--- src/rtl/timer_pkg.sv ---
// Shared types and constants for the elapsed-time controller.
// Optional feature macro: TIMER_PAUSE_EN (adds the PAUSE state).
package timer_pkg;

  localparam int TIME_W = 8;
  localparam logic [TIME_W-1:0] SEC_MAX = 8'd59;

`ifdef TIMER_PAUSE_EN
  typedef enum logic [1:0] {
    IDLE  = 2'd0,
    RUN   = 2'd1,
    PAUSE = 2'd2,
    DONE  = 2'd3
  } timer_state_t;
`else
  typedef enum logic [1:0] {
    IDLE = 2'd0,
    RUN  = 2'd1,
    DONE = 2'd3
  } timer_state_t;
`endif

endpackage

--- src/rtl/timer_controller_tick_gen.sv ---
// One-second prescaler: emits a single-cycle tick every TICK_DIV enabled clocks.
// Holds its phase while disabled so a resumed run keeps the partial second.
module tick_gen #(
  parameter int TICK_DIV = 50000000
) (
  input  logic clock,
  input  logic reset,
  input  logic clr,
  input  logic en,
  output logic tick
);

  localparam int CW = (TICK_DIV > 1) ? $clog2(TICK_DIV) : 1;
  localparam logic [CW-1:0] LAST = CW'(TICK_DIV - 1);

  logic [CW-1:0] cnt;

  assign tick = en && (cnt == LAST);

  // Phase counter: clear wins, otherwise advance and wrap while enabled.
  always_ff @(posedge clock or posedge reset) begin
    if (reset)      cnt <= '0;
    else if (clr)   cnt <= '0;
    else if (en)    cnt <= tick ? '0 : cnt + 1'b1;
  end

endmodule

--- src/rtl/timer_controller.sv ---
// Elapsed-time controller: counts mm:ss upward from 00:00 to LIMIT_MIN:59.
// Count-down presentation is left to the display encoder via ModeSel.
// Optional feature macro: TIMER_PAUSE_EN (StartStop toggles RUN/PAUSE).
module timer_controller
  import timer_pkg::*;
#(
  parameter int TICK_DIV  = 50000000,
  parameter int LIMIT_MIN = 1
) (
  input  logic              clock,
  input  logic              reset,
  input  logic              StartStop,
  input  logic              Clear,
  input  logic              ModeIn,
  output logic [TIME_W-1:0] LSBBinary,
  output logic [TIME_W-1:0] MSBBinary,
  output logic              ModeSel,
  output logic              disp_end,
  output logic              Running
);

  localparam logic [TIME_W-1:0] LIMIT_V = TIME_W'(LIMIT_MIN);

  timer_state_t      state;
  logic              tick;
  logic [TIME_W-1:0] sec_inc, min_inc;
  logic              at_term;

  // Prescaler is parked at zero while idle so every start begins a full second.
  tick_gen #(.TICK_DIV(TICK_DIV)) u_tick (
    .clock (clock),
    .reset (reset),
    .clr   (Clear || (state == IDLE)),
    .en    (state == RUN),
    .tick  (tick)
  );

  // Next mm:ss value and whether it lands on the terminal time.
  always_comb begin
    sec_inc = (LSBBinary == SEC_MAX) ? '0 : LSBBinary + 1'b1;
    min_inc = (LSBBinary == SEC_MAX) ? MSBBinary + 1'b1 : MSBBinary;
    at_term = (min_inc == LIMIT_V) && (sec_inc == SEC_MAX);
  end

  // Control FSM with registered outputs; Clear overrides every other event.
  always_ff @(posedge clock or posedge reset) begin
    if (reset) begin
      state     <= IDLE;
      LSBBinary <= '0;
      MSBBinary <= '0;
      ModeSel   <= 1'b0;
      disp_end  <= 1'b0;
      Running   <= 1'b0;
    end else if (Clear) begin
      state     <= IDLE;
      LSBBinary <= '0;
      MSBBinary <= '0;
      disp_end  <= 1'b0;
      Running   <= 1'b0;
    end else begin
      case (state)
        IDLE: if (StartStop) begin
          state   <= RUN;
          ModeSel <= ModeIn;
          Running <= 1'b1;
        end
        RUN: begin
          if (tick) begin
            LSBBinary <= sec_inc;
            MSBBinary <= min_inc;
          end
          if (tick && at_term) begin
            state    <= DONE;
            disp_end <= 1'b1;
            Running  <= 1'b0;
          end
`ifdef TIMER_PAUSE_EN
          else if (StartStop) begin
            state   <= PAUSE;
            Running <= 1'b0;
          end
`endif
        end
`ifdef TIMER_PAUSE_EN
        PAUSE: if (StartStop) begin
          state   <= RUN;
          Running <= 1'b1;
        end
`endif
        DONE: ;
        default: state <= IDLE;
      endcase
    end
  end

endmodule

--- config.mk ---
export PLATFORM = ihp-sg13g2
export DESIGN_NAME = timer_controller
export DESIGN_NICKNAME = d
export VERILOG_FILES = /design/src/rtl/timer_pkg.sv /design/src/rtl/timer_controller_tick_gen.sv /design/src/rtl/timer_controller.sv
export SDC_FILE = /design/constraint.sdc
export NUM_CORES = 1
export LEC_CHECK = 0
export BUFFER_PORTS_ARGS = -buffer_cell sg13g2_buf_2
export CORE_MARGIN = 22
export CORE_UTILIZATION = 55
export CTS_BUF_LIST = sg13g2_buf_4
export DETAILED_ROUTE_END_ITERATION = 8
export GPL_TIMING_DRIVEN = 0
export MAX_ROUTING_LAYER = Metal4
export PLACE_DENSITY = 0.79
export SYNTH_ARGS = -nofsm -noshare
export SYNTH_HDL_FRONTEND = slang
export SYNTH_HIERARCHICAL = 1
export SYNTH_SLANG_ARGS = --single-unit
--- constraint.sdc ---
create_clock -name clock -period 2 [get_ports clock]
set_input_delay 0.5 -clock clock [delete_from_list [all_inputs] [get_ports clock]]
set_output_delay 0.5 -clock clock [all_outputs]
set_load 0.03 [all_outputs]
Yosys cells after proc, flatten, opt, wreduce, memory -nomap -nowiden --
Index checks and enable logic that the tools add are counted.
Storage, ports and cells: input bits 5, register bits 47
Cells by class: reductions and logical operators 15, eq/ne operators 9, muxes and demuxes 22, add/subtract/negate cells 3, bitwise operators 1
Operators with widths (number):
- 26-bit two-way mux | 3
- 8-bit two-way mux | 8
- 26-bit by 1-bit adder with 26-bit output, second input constant | 1
- 26-bit == test, second input constant | 1
- 8-bit by 1-bit adder with 8-bit output, second input constant | 2
- 8-bit by 6-bit == test with 1-bit output, second input constant | 2
- 3-bit AND reduction | 3
- 8-bit by 1-bit == test with 1-bit output, second input constant | 1
- 2-bit nonzero test | 4
- 1-bit two-way mux | 6
- 2-bit two-way mux | 3
- 3-bit != test, second input constant | 2
- 2-bit case mux with 3 select lines | 1
- 2-bit AND reduction | 2
- 1-bit logical AND | 3
- 3-bit nonzero test | 1
- 2-bit by 1-bit == test with 1-bit output, second input constant | 1
- 2-bit == test, second input constant | 1
- 2-bit logical NOT | 1
- 2-bit != test, second input constant | 1
- 1-bit case mux with 2 select lines | 1
- 1-bit logical OR | 1
- 1-bit inverter | 1

Logic depth before layout (Yosys ltp) --
Gate-level depths: netlist (run 1).
depth after elaboration 8, gate-level depth with buffers 15, gate-level depth less buffers 11

Hierarchy --
The synthesis (run 1) kept the hierarchy.
By module, submodules not included:
- tick_gen | instances 1, area an instance 2752.4 sq um, cells each 181
- timer_controller | instances 1, area an instance 2057.5 sq um, cells each 120

Worst setup path after synthesis (run 1) --
Ideal clock, no wire load.
path type flip-flop to flip-flop, start reg state[1], end reg MSBBinary[4], cell stages (with the launch flop) 16, library setup time 0.122 ns, arrival 1.850 ns, slack 0.027 ns, path through dfrbpq_1 nand2b_2 inv_2 buf_2 nand4_1 or2_1 or4_1 buf_2 buf_2 inv_1 nand2_1 nor3_2 buf_8 nand4_1 xor2_1 nor2_1
Between the ends: word-level cells in the longest chain between the ends 4
Ends and longest elaborated chain:
- start, declared | line timer_controller.sv:24 | timer_state_t state;
- start signal, assigned | line timer_controller.sv:48 | state <= IDLE;
- start signal, assigned | line timer_controller.sv:55 | state <= IDLE;
- start signal, assigned | line timer_controller.sv:63 | state <= RUN;
- 2-bit by 1-bit == test with 1-bit output | line timer_controller.sv:34 | .en (state == RUN),
- 1-bit logical AND | line timer_controller_tick_gen.sv:18 | assign tick = en && (cnt == LAST);
- named net tick | line timer_controller.sv:25 | logic tick;
- 2-bit nonzero test (no source line)
- 2-bit AND reduction (no source line)
- end signal, assigned | line timer_controller.sv:70 | MSBBinary <= min_inc;
- end, declared | line timer_controller.sv:16 | output logic [TIME_W-1:0] MSBBinary,
The timed path passes the listed nets, and every way through them passes these cells. A chain may end at the register's enable or synchronous reset.

Final worst setup path (run 1) --
start reg state[1], end reg LSBBinary[5]
Between the ends: word-level cells in the longest chain between the ends 4
Ends and longest elaborated chain:
- 2-bit by 1-bit == test with 1-bit output | line timer_controller.sv:34
- 1-bit logical AND | line timer_controller_tick_gen.sv:18
- named net tick | line timer_controller.sv:25
- 2-bit nonzero test (no source line)
- 2-bit AND reduction (no source line)
- end signal, assigned | line timer_controller.sv:69 | LSBBinary <= sec_inc;
- end, declared | line timer_controller.sv:15 | output logic [TIME_W-1:0] LSBBinary,
The timed path passes the listed nets, and every way through them passes these cells.

==> impl_metrics.toml, run 1 <==
[clock_tree]
worstSkewPairLatency_ns = 0.23
h-tree-depth = 3
cts.sinks = 47
clockRootBuffer = "buf_4"
clock_path_buffers = 2
clk_pin_slew_ns = 0.04
cts_hold_buf = 0
cts_tree = "done"
numCtsBuffers = 9

[die]
core_area_sq_um = 8450
rows = 24
dieHeight_microns = 138
die_w_microns = 138
taps = 0
num_io_pins = 24
initial_core_util_pct = 56.9
die_area_sq_um = 18900

[timing]
finalMaxSlewViolations = 0
finalCriticalPeriod_ns = 1.87
finalHoldViolCount = 0
worst_slew_margin_rel_pct = 82.9
clock.fmax_mhz = 536
finalSetupViolCount = 0
tightest_slew_ns = 0.429
fin_skew_ns = 0.0102
drv_fanout = 0
period_share_pct = 93.4

[yosys]
ys.warnings.count = 4
synth.most_common_cell = "dfrbpq_1"
syn_nets = 306
yosysUniqueCellTypes = 33
ys_top_cells_by_count = "47 x dfrbpq_1, 36 x nor2_1, 27 x nand2_1"
ys_seq_elements = 47
synth_compound_area_share_pct = 5.58
synth-simple-area-share_pct = 31.3
netlist_instances = 301
synth.area.top_cells = "dfrbpq_1 48%, xor2_1 6.0%, nor2_1 5.4%"
ys.flop_type = "dfrbpq_1"
synthMuxAreaShare_pct = 2.26
synth_xor_area_share_pct = 7.85
synth_comb_area_leader = "simple AND/OR/NAND/NOR gates"
syn-cell-area_sq_um = 4810
synth_seq_area_share_pct = 47.9
synth_top_area_share_pct = 47.9
synth_top_cell_by_area = "dfrbpq_1"
avgSynthCellArea_sq_um = 16.0

[critical_path]
crit_buf_inv = 7
worstPathCellList = "nand2b_2 > inv_4 > nand4_1 > or2_1 > or4_1 > buf_8 > buf_16 > inv_8 > nand2_2 > buf_1 > buf_1 > buf_1 > nor4_1 > mux2_1 > a22oi_1 > nor2_1"
worst_path_dominant_cell_family = "simple AND/OR/NAND/NOR gates"
critPathMostFrequentCell = "buf_1"
critPathKind = "flip-flop to flip-flop"
cp.arrival_ns = 1.97
start_kind = "flip-flop"
reg2reg_depth = 16
reg2reg_to = "LSBBinary[5]"
slowest_stage = "or4_1"
reg2reg_setup_slack_ns = 0.13
path_max_fanout = 4
r2r_start = "state[1]"
max_stage_delay_ns = 0.22
required_ns = 2.10
cp-end-kind = "flip-flop"

[grt]
grt_pass1_wl_mm = 15.8
grt_pass1_vias = 2453
antenna_found_initial = 0
grt_overflow = 0
grt_start_max_net_pins = 9
grt.total_usage_pct = 10.1

[final_layout]
multiInputGateArea_sq_um = 2260
fin_util_pct = 66.2
drive_gt1_share_pct = 14.4
diodes = 0
seqCellArea_sq_um = 2320
syn_to_final_growth_pct = 16.3
num-nets-final = 382
fillers = 410

[routing]
antenna_left = 0
wl_metal2_mm = 5.21
dr_total_vias = 2557
postRouteWirelength_mm = 9.88
drcViolationCount = 0
metal3_length_mm = 4.07
routed-wl-metal4_microns = 595
drtPass1Iterations = 5
route.detailed.vias_per_inst = 6.80
drt-initial-drc-count = 257
wire_per_inst_microns = 26.3

[pwr]
powerDensity_nw_per_um2 = 308
power_mw = 1.72
ir_worst_vdd_mv = 2.09
power.leakage_nw = 208

[placed_design]
hpwl_mm = 6.79
place.gp.congestion = 0.583
numPortBuffers = 23

[worst_hold_path]
hold_end = "disp_end"
min_path_cells = 2
hp-start = "disp_end"
min_path_type = "flip-flop to flip-flop"

[outcome]
status = "finished clean"

[run]
drv_cap = 0
-- layout make-up --
class                      instances  area share (%)
buffer                            13            2.69
clock buffer                       9            2.33
clock inverter                     1          0.0973
inverter                          17            1.98
multi-input combinational        222            40.4
sequential                        47            41.4
timing repair buffer              67            11.1
-- metrics by stage --
step,TNS (ns),std cells,cell area [sq um],hold WS [ns],setup slack [ns]
finish,0,376,5600,0.297,0.133
global route,-0.0459,376,5600,0.310,-0.0266
global placement,-3.51,324,5020,0.288,-0.284
CTS,0,369,5610,0.301,0.00639
floorplan,0,301,4810,0.277,0.0274
detailed placement,-10.25,344,5160,0.288,-0.766
-- how the worst max path moves through the flow --
| stage | start | to | slack (ns) | depth (start not counted) |
|---|---|---|---|---|
| after floorplan | state[1] | MSBBinary[4] | 0.03 | 15 |
| after global placement | state[1] | MSBBinary[4] | -0.28 | 15 |
| after detailed placement | state[1] | MSBBinary[2] | -0.77 | 18 |
| after CTS | state[1] | MSBBinary[4] | 0.006 | 18 |
| after global routing | state[1] | LSBBinary[5] | -0.03 | 16 |
| final | state[1] | LSBBinary[5] | 0.13 | 16 |
-- tightest hold or removal path: stages (launching register included) --
cell,delay [ns]
dfrbpq_1,0.18
inv_1,0.03
a21oi_1,0.05
-- flip-flops by register name, summed over array words and instances, names as in the netlist --
register,flops
disp_end,1
MSBBinary,8
u_tick/cnt,26
state,2
ModeSel,1
Running,1
LSBBinary,8
-- report_power, final --
group,internal [mW],switching (mW),total [mW]
registers,1.28,0.00360,1.28
clock network,0.167,0.207,0.375
logic,0.0213,0.0502,0.0715
total,1.46,0.261,1.72
-- logic make-up after synthesis --
family / after synthesis
flops: 47
mux: 6
xor+xnor: 26
buf+inv: 32
compound gates: 29
simple gates: 161
-- timing repair --
action | 4_1_cts | 5_1_grt
endpoints found under the setup margin | 19 | 15
setup buffers | 15 | 10
pin swaps | 6 | 7
resized for setup | 25 | 6
-- metal layers --
metal / vias up / global-route usage [%] / share of wire, %
Metal5: - / - / 0
Metal4: 0 / 0.0978 / 6.0
Metal3: 138 / 10.4 / 41
Metal2: 1191 / 19.7 / 53
Metal1: 1228 / - / -
-- layout by cell type (no fill, tap or decap), types with 10 or more instances in the layout --
| cell | count |
|---|---|
| buf_1 | 50 |
| dfrbpq_1 | 40 |
| nor2_1 | 36 |
| nand2_1 | 26 |
| nand3_1 | 23 |
| buf_2 | 23 |
| xor2_1 | 20 |
| nand4_1 | 19 |
| inv_1 | 16 |
| a21oi_1 | 16 |
| o21ai_1 | 11 |
| nor4_1 | 10 |
| buf_4 | 10 |
(Power assumes the default switching activity.)
==> inputs of run 2 (changes only) <==
--- a/config.mk
+++ b/config.mk
@@ -7,12 +7,11 @@
 export LEC_CHECK = 0
 export BUFFER_PORTS_ARGS = -buffer_cell sg13g2_buf_2
 export CORE_MARGIN = 22
-export CORE_UTILIZATION = 55
-export CTS_BUF_LIST = sg13g2_buf_4
+export CORE_UTILIZATION = 54
 export DETAILED_ROUTE_END_ITERATION = 8
 export GPL_TIMING_DRIVEN = 0
 export MAX_ROUTING_LAYER = Metal4
-export PLACE_DENSITY = 0.79
+export PLACE_DENSITY = 0.78
 export SYNTH_ARGS = -nofsm -noshare
 export SYNTH_HDL_FRONTEND = slang
 export SYNTH_HIERARCHICAL = 1
==> impl_metrics.toml, run 2 (synthesis results as in run 1) <==
[outcome]
status = "finished clean"

[timing]
finalHoldViolCount = 0
worst_hold_slack_ns = 0.304
finalMaxSlewViolations = 0
period_share_pct = 95.3
finalCriticalPeriod_ns = 1.91
fin_setup_tns_ns = 0
finalSetupViolCount = 0
worst_slew_margin_rel_pct = 84.2
fin_skew_ns = 0.00434
drv_fanout = 0
clock.fmax_mhz = 525
rsz0062_at_grt = "yes"
tightest_slew_ns = 0.397

[grt]
antenna_found_initial = 0
grt_pass1_wl_mm = 14.6
grt_overflow = 0
grt_start_max_net_pins = 9
grt.total_usage_pct = 9.08
grt_pass1_vias = 2328

[pwr]
power.leakage_nw = 213
ir_worst_vdd_mv = 4.73
powerDensity_nw_per_um2 = 308
power_mw = 1.71

[placed_design]
hpwl_mm = 6.61
numPortBuffers = 23
place_inst = 344
place.gp.congestion = 0.617

[clock_tree]
cts_tree = "done"
clock_path_buffers = 2
numCtsBuffers = 9
clk_pin_slew_ns = 0.04
cts_hold_buf = 0
cts.sinks = 47
h-tree-depth = 3
clockRootBuffer = "buf_4"
worstSkewPairLatency_ns = 0.22

[final_layout]
final_cells = 375
fillers = 432
drive_gt1_share_pct = 12.8
final_cell_mix = "50 x buf_1, 45 x dfrbpq_1, 36 x nor2_1"
fin_util_pct = 65.2
diodes = 0
final_common_cell = "buf_1"
top_register = "u_tick/cnt"
top_regs = "u_tick/cnt x26, LSBBinary x8, MSBBinary x8"
largest_reg_flops = 26
num-nets-final = 381
syn_to_final_growth_pct = 15.7

[routing]
wl_metal2_mm = 4.84
drtPass1Iterations = 4
drt-initial-drc-count = 190
postRouteWirelength_mm = 9.25
dr_total_vias = 2420
routed-wl-metal4_microns = 753
antenna_left = 0
metal3_length_mm = 3.65
wire_per_inst_microns = 24.7
drcViolationCount = 0
route.detailed.vias_per_inst = 6.45

[critical_path]
cp.arrival_ns = 2.01
critPathKind = "flip-flop to flip-flop"
start_kind = "flip-flop"
path_max_fanout = 7
cp-end-kind = "flip-flop"
reg2reg_depth = 15
required_ns = 2.10

[run]
drv_cap = 0

[die]
num_io_pins = 24
die_area_sq_um = 19100
die_w_microns = 138
core_area_sq_um = 8530
rows = 24
dieHeight_microns = 138
initial_core_util_pct = 56.4
taps = 0

[worst_hold_path]
min_path_type = "flip-flop to flip-flop"
min_path_cells = 2
[run 2: cell count changes in the layout (fill, tap and decap cells not counted), sizes merged]
cell	previous run	this run
buf	89	88
[run 2: area by class of cell]
cell class,count,area (sq um),area share [%]
clock inverters,1,5.44,0.0978
flip-flops and latches,47,2310,41.5
plain buffers,13,151,2.71
clock buffers,9,131,2.35
repair buffers,66,597,10.7
inverters,17,111,1.99
multi-input cells,222,2260,40.7
[run 2: per-stage QoR]
stage / setup slack [ns] / area, sq um
2_1_floorplan: 0.0274 / 4810
4_1_cts: 0.00420 / 5450
3_5_place_dp: -0.552 / 5160
6_report: 0.0938 / 5560
3_3_place_gp: -0.284 / 5020
5_1_grt: -0.0443 / 5560
[run 2: path summary, 6_finish.rpt]
path	startpoint	slack [ns]	to
max in group asynchronous	reset	0.93	u_tick/cnt[6]
worst min-delay path	disp_end	0.30	disp_end
worst max register to register	state[1]	0.09	MSBBinary[4]
worst max-delay path	state[1]	0.09	MSBBinary[4]
min in group asynchronous	reset	0.62	LSBBinary[5]
worst min register to register	disp_end	0.30	disp_end
[run 2: metal layers]
| metal | vias up | share of wire, % | global-route usage [%] |
|---|---|---|---|
| Metal1 | 1225 | - | - |
| Metal2 | 1071 | 52 | 18.1 |
| Metal3 | 124 | 39 | 9.06 |
| Metal4 | 0 | 8.1 | 0.121 |
| Metal5 | - | 0 | - |
[run 2: timing repair]
| item | in CTS | in global routing |
|---|---|---|
| setup buffers | 10 | 13 |
| pin swaps | 7 | 6 |
| resized for setup | 14 | 4 |
| setup endpoints to repair | 17 | 14 |
[run 2: worst max-delay path: stages (launching register included)]
cell      delay [ns]
dfrbpq_2        0.19
nand2b_2        0.12
inv_4           0.05
nand4_1         0.14
or2_1           0.16
or4_1           0.23
buf_8           0.09
buf_16          0.08
inv_8           0.02
nand2_2         0.05
nor3_2          0.15
buf_8           0.12
buf_1           0.08
nand4_1         0.12
xor2_1          0.13
nor2_1          0.05
[run 2: report_power, final]
group	internal [mW]	total, mW	switching, mW
registers	1.28	1.28	0.00301
clock network	0.167	0.363	0.196
logic	0.0201	0.0695	0.0493
==> inputs of run 3 (changes only) <==
--- a/config.mk
+++ b/config.mk
@@ -12,6 +12,7 @@
 export GPL_TIMING_DRIVEN = 0
 export MAX_ROUTING_LAYER = Metal4
 export PLACE_DENSITY = 0.78
+export SETUP_SLACK_MARGIN = 0.15
 export SYNTH_ARGS = -nofsm -noshare
 export SYNTH_HDL_FRONTEND = slang
 export SYNTH_HIERARCHICAL = 1
==> impl_metrics.toml, run 3 (synthesis results as in run 1) <==
[grt]
grt_pass1_wl_mm = 15.1
grt.total_usage_pct = 9.54
grt_start_max_net_pins = 9
grt_overflow = 0
antenna_found_initial = 0
grt_pass1_vias = 2437

[critical_path]
worst_path_dominant_cell_family = "buffers and inverters"
slowest_stage = "dfrbpq_2"
cp.depth = 25
path_max_fanout = 3
reg2reg_depth = 25
start_kind = "flip-flop"
cp-end-kind = "flip-flop"
cp.arrival_ns = 2.26
max_stage_delay_ns = 0.19
critPathMostFrequentCell = "buf_1"
required_ns = 2.11
crit_buf_inv = 19
critPathKind = "flip-flop to flip-flop"

[final_layout]
final_cell_mix = "59 x buf_1, 45 x dfrbpq_1, 35 x nor2_1"
top_regs = "u_tick/cnt x26, LSBBinary x8, MSBBinary x8"
top_register = "u_tick/cnt"
largest_reg_flops = 26
num-nets-final = 398
drive_gt1_share_pct = 16.1
diodes = 0
final_cells = 392
final_common_cell = "buf_1"
syn_to_final_growth_pct = 21.4

[routing]
route.detailed.vias_per_inst = 6.32
drcViolationCount = 0
drtPass1Iterations = 4
dr_total_vias = 2478
antenna_left = 0
drt-initial-drc-count = 156
postRouteWirelength_mm = 9.29
wire_per_inst_microns = 23.7

[die]
die_area_sq_um = 19100
initial_core_util_pct = 56.4
die_w_microns = 138
core_area_sq_um = 8530
num_io_pins = 24
dieHeight_microns = 138
taps = 0
rows = 24

[pwr]
p_clk_share_pct = 21.5
power_mw = 1.72
p_seq_share_pct = 74.4
switchingPower_mw = 0.255
swShare_pct = 14.8
powerDensity_nw_per_um2 = 294
comb_power_share_pct = 4.1
ir_worst_vdd_mv = 3.76
power.leakage_nw = 206
p_int_mw = 1.46

[clock_tree]
clk_pin_slew_ns = 0.05
cts.sinks = 47
clockRootBuffer = "buf_4"
worstSkewPairLatency_ns = 0.23
h-tree-depth = 3
clock_path_buffers = 2
cts_tree = "done"
numCtsBuffers = 9

[timing]
worst_slew_margin_rel_pct = 84.4
finalMaxSlewViolations = 0
layout_setup_ws_ns = -0.142
worst_hold_slack_ns = 0.299
fin_skew_ns = 0.00598
period_share_pct = 107
finalHoldViolCount = 0
clock.fmax_mhz = 467
finalSetupViolCount = 11
fin_setup_tns_ns = -0.745
rsz0062_at_grt = "yes"
drv_fanout = 0
tightest_slew_ns = 0.390
finalCriticalPeriod_ns = 2.14

[outcome]
status = "finished with violations"
violations = "negative setup slack"

[placed_design]
hpwl_mm = 6.54
place.gp.congestion = 0.597
numPortBuffers = 23
place_inst = 343

[worst_hold_path]
min_path_cells = 2
min_path_type = "flip-flop to flip-flop"

[run]
drv_cap = 0
[run 3: cell count changes in the layout (fill, tap and decap cells not counted), moves of 2 or more]
cell     before  now
a21oi_2       0    2
buf_1        50   59
nand2_1      26   24
nor4_2        1    3
buf_8         3    7
nand2_2       2    4
a21oi_1      16   14
nor4_1       10    8
buf_2        23   26
[run 3: stage by stage]
step                util (%)  worst slack (ns)  instance area, sq um
detailed placement      60.9            -0.414                  5200
finish                  68.4            -0.142                  5840
global route            68.4            -0.255                  5840
CTS                     67.7            0.0245                  5780
global placement        59.3           -0.0806                  5060
floorplan                  -             0.154                  4850
[run 3: layer usage]
metal | vias up | wire (microns) | GRT usage (%)
Metal1 | 1265 | - | -
Metal2 | 1094 | 4880 | 18.8
Metal3 | 119 | 3730 | 9.66
Metal4 | 0 | 670 | 0.121
Metal5 | - | 0 | -
[run 3: tightest hold or removal path: stages (launching register included)]
cell and delay [ns]:
dfrbpq_1 0.18, inv_1 0.03, a21oi_1 0.05
[run 3: path summary, 6_finish.rpt]
path | startpoint | end | slack (ns)
setup reg to reg | state[1] | u_tick/cnt[9] | -0.14
hold / removal | disp_end | disp_end | 0.30
hold reg to reg | disp_end | disp_end | 0.30
setup / recovery | state[1] | u_tick/cnt[9] | -0.14
min in group asynchronous | reset | u_tick/cnt[20] | 0.65
max in group asynchronous | reset | MSBBinary[4] | 0.73
[run 3: layout make-up]
type                            count  area [sq um]
Buffer                             15           220
Clock buffer                        9           131
Clock inverter                      1          5.44
Fill cell                         390          2700
Inverter                           17           111
Multi-Input combinational cell    222          2310
Sequential cell                    47          2310
Timing Repair Buffer               81           760
[run 3: repair_timing]
| action | CTS | global route |
|---|---|---|
| cloned | 0 | 0 |
| setup endpoints to repair | 17 | 20 |
| hold buffers | 0 | 0 |
| setup buffers | 35 | 4 |
| pin swaps | 16 | 11 |
| resized for setup | 24 | 7 |
| endpoints found under the hold margin | 0 | 0 |
[run 3: power by group through the flow]
stage / clock network [mW] / logic [mW] / registers [mW]
floorplan: 0 / 0.0348 / 1.30
global placement: 0 / 0.0588 / 1.29
detailed placement: 0 / 0.0682 / 1.29
CTS: 0.380 / 0.0709 / 1.28
global route: 0.417 / 0.0777 / 1.28
finish: 0.370 / 0.0705 / 1.28
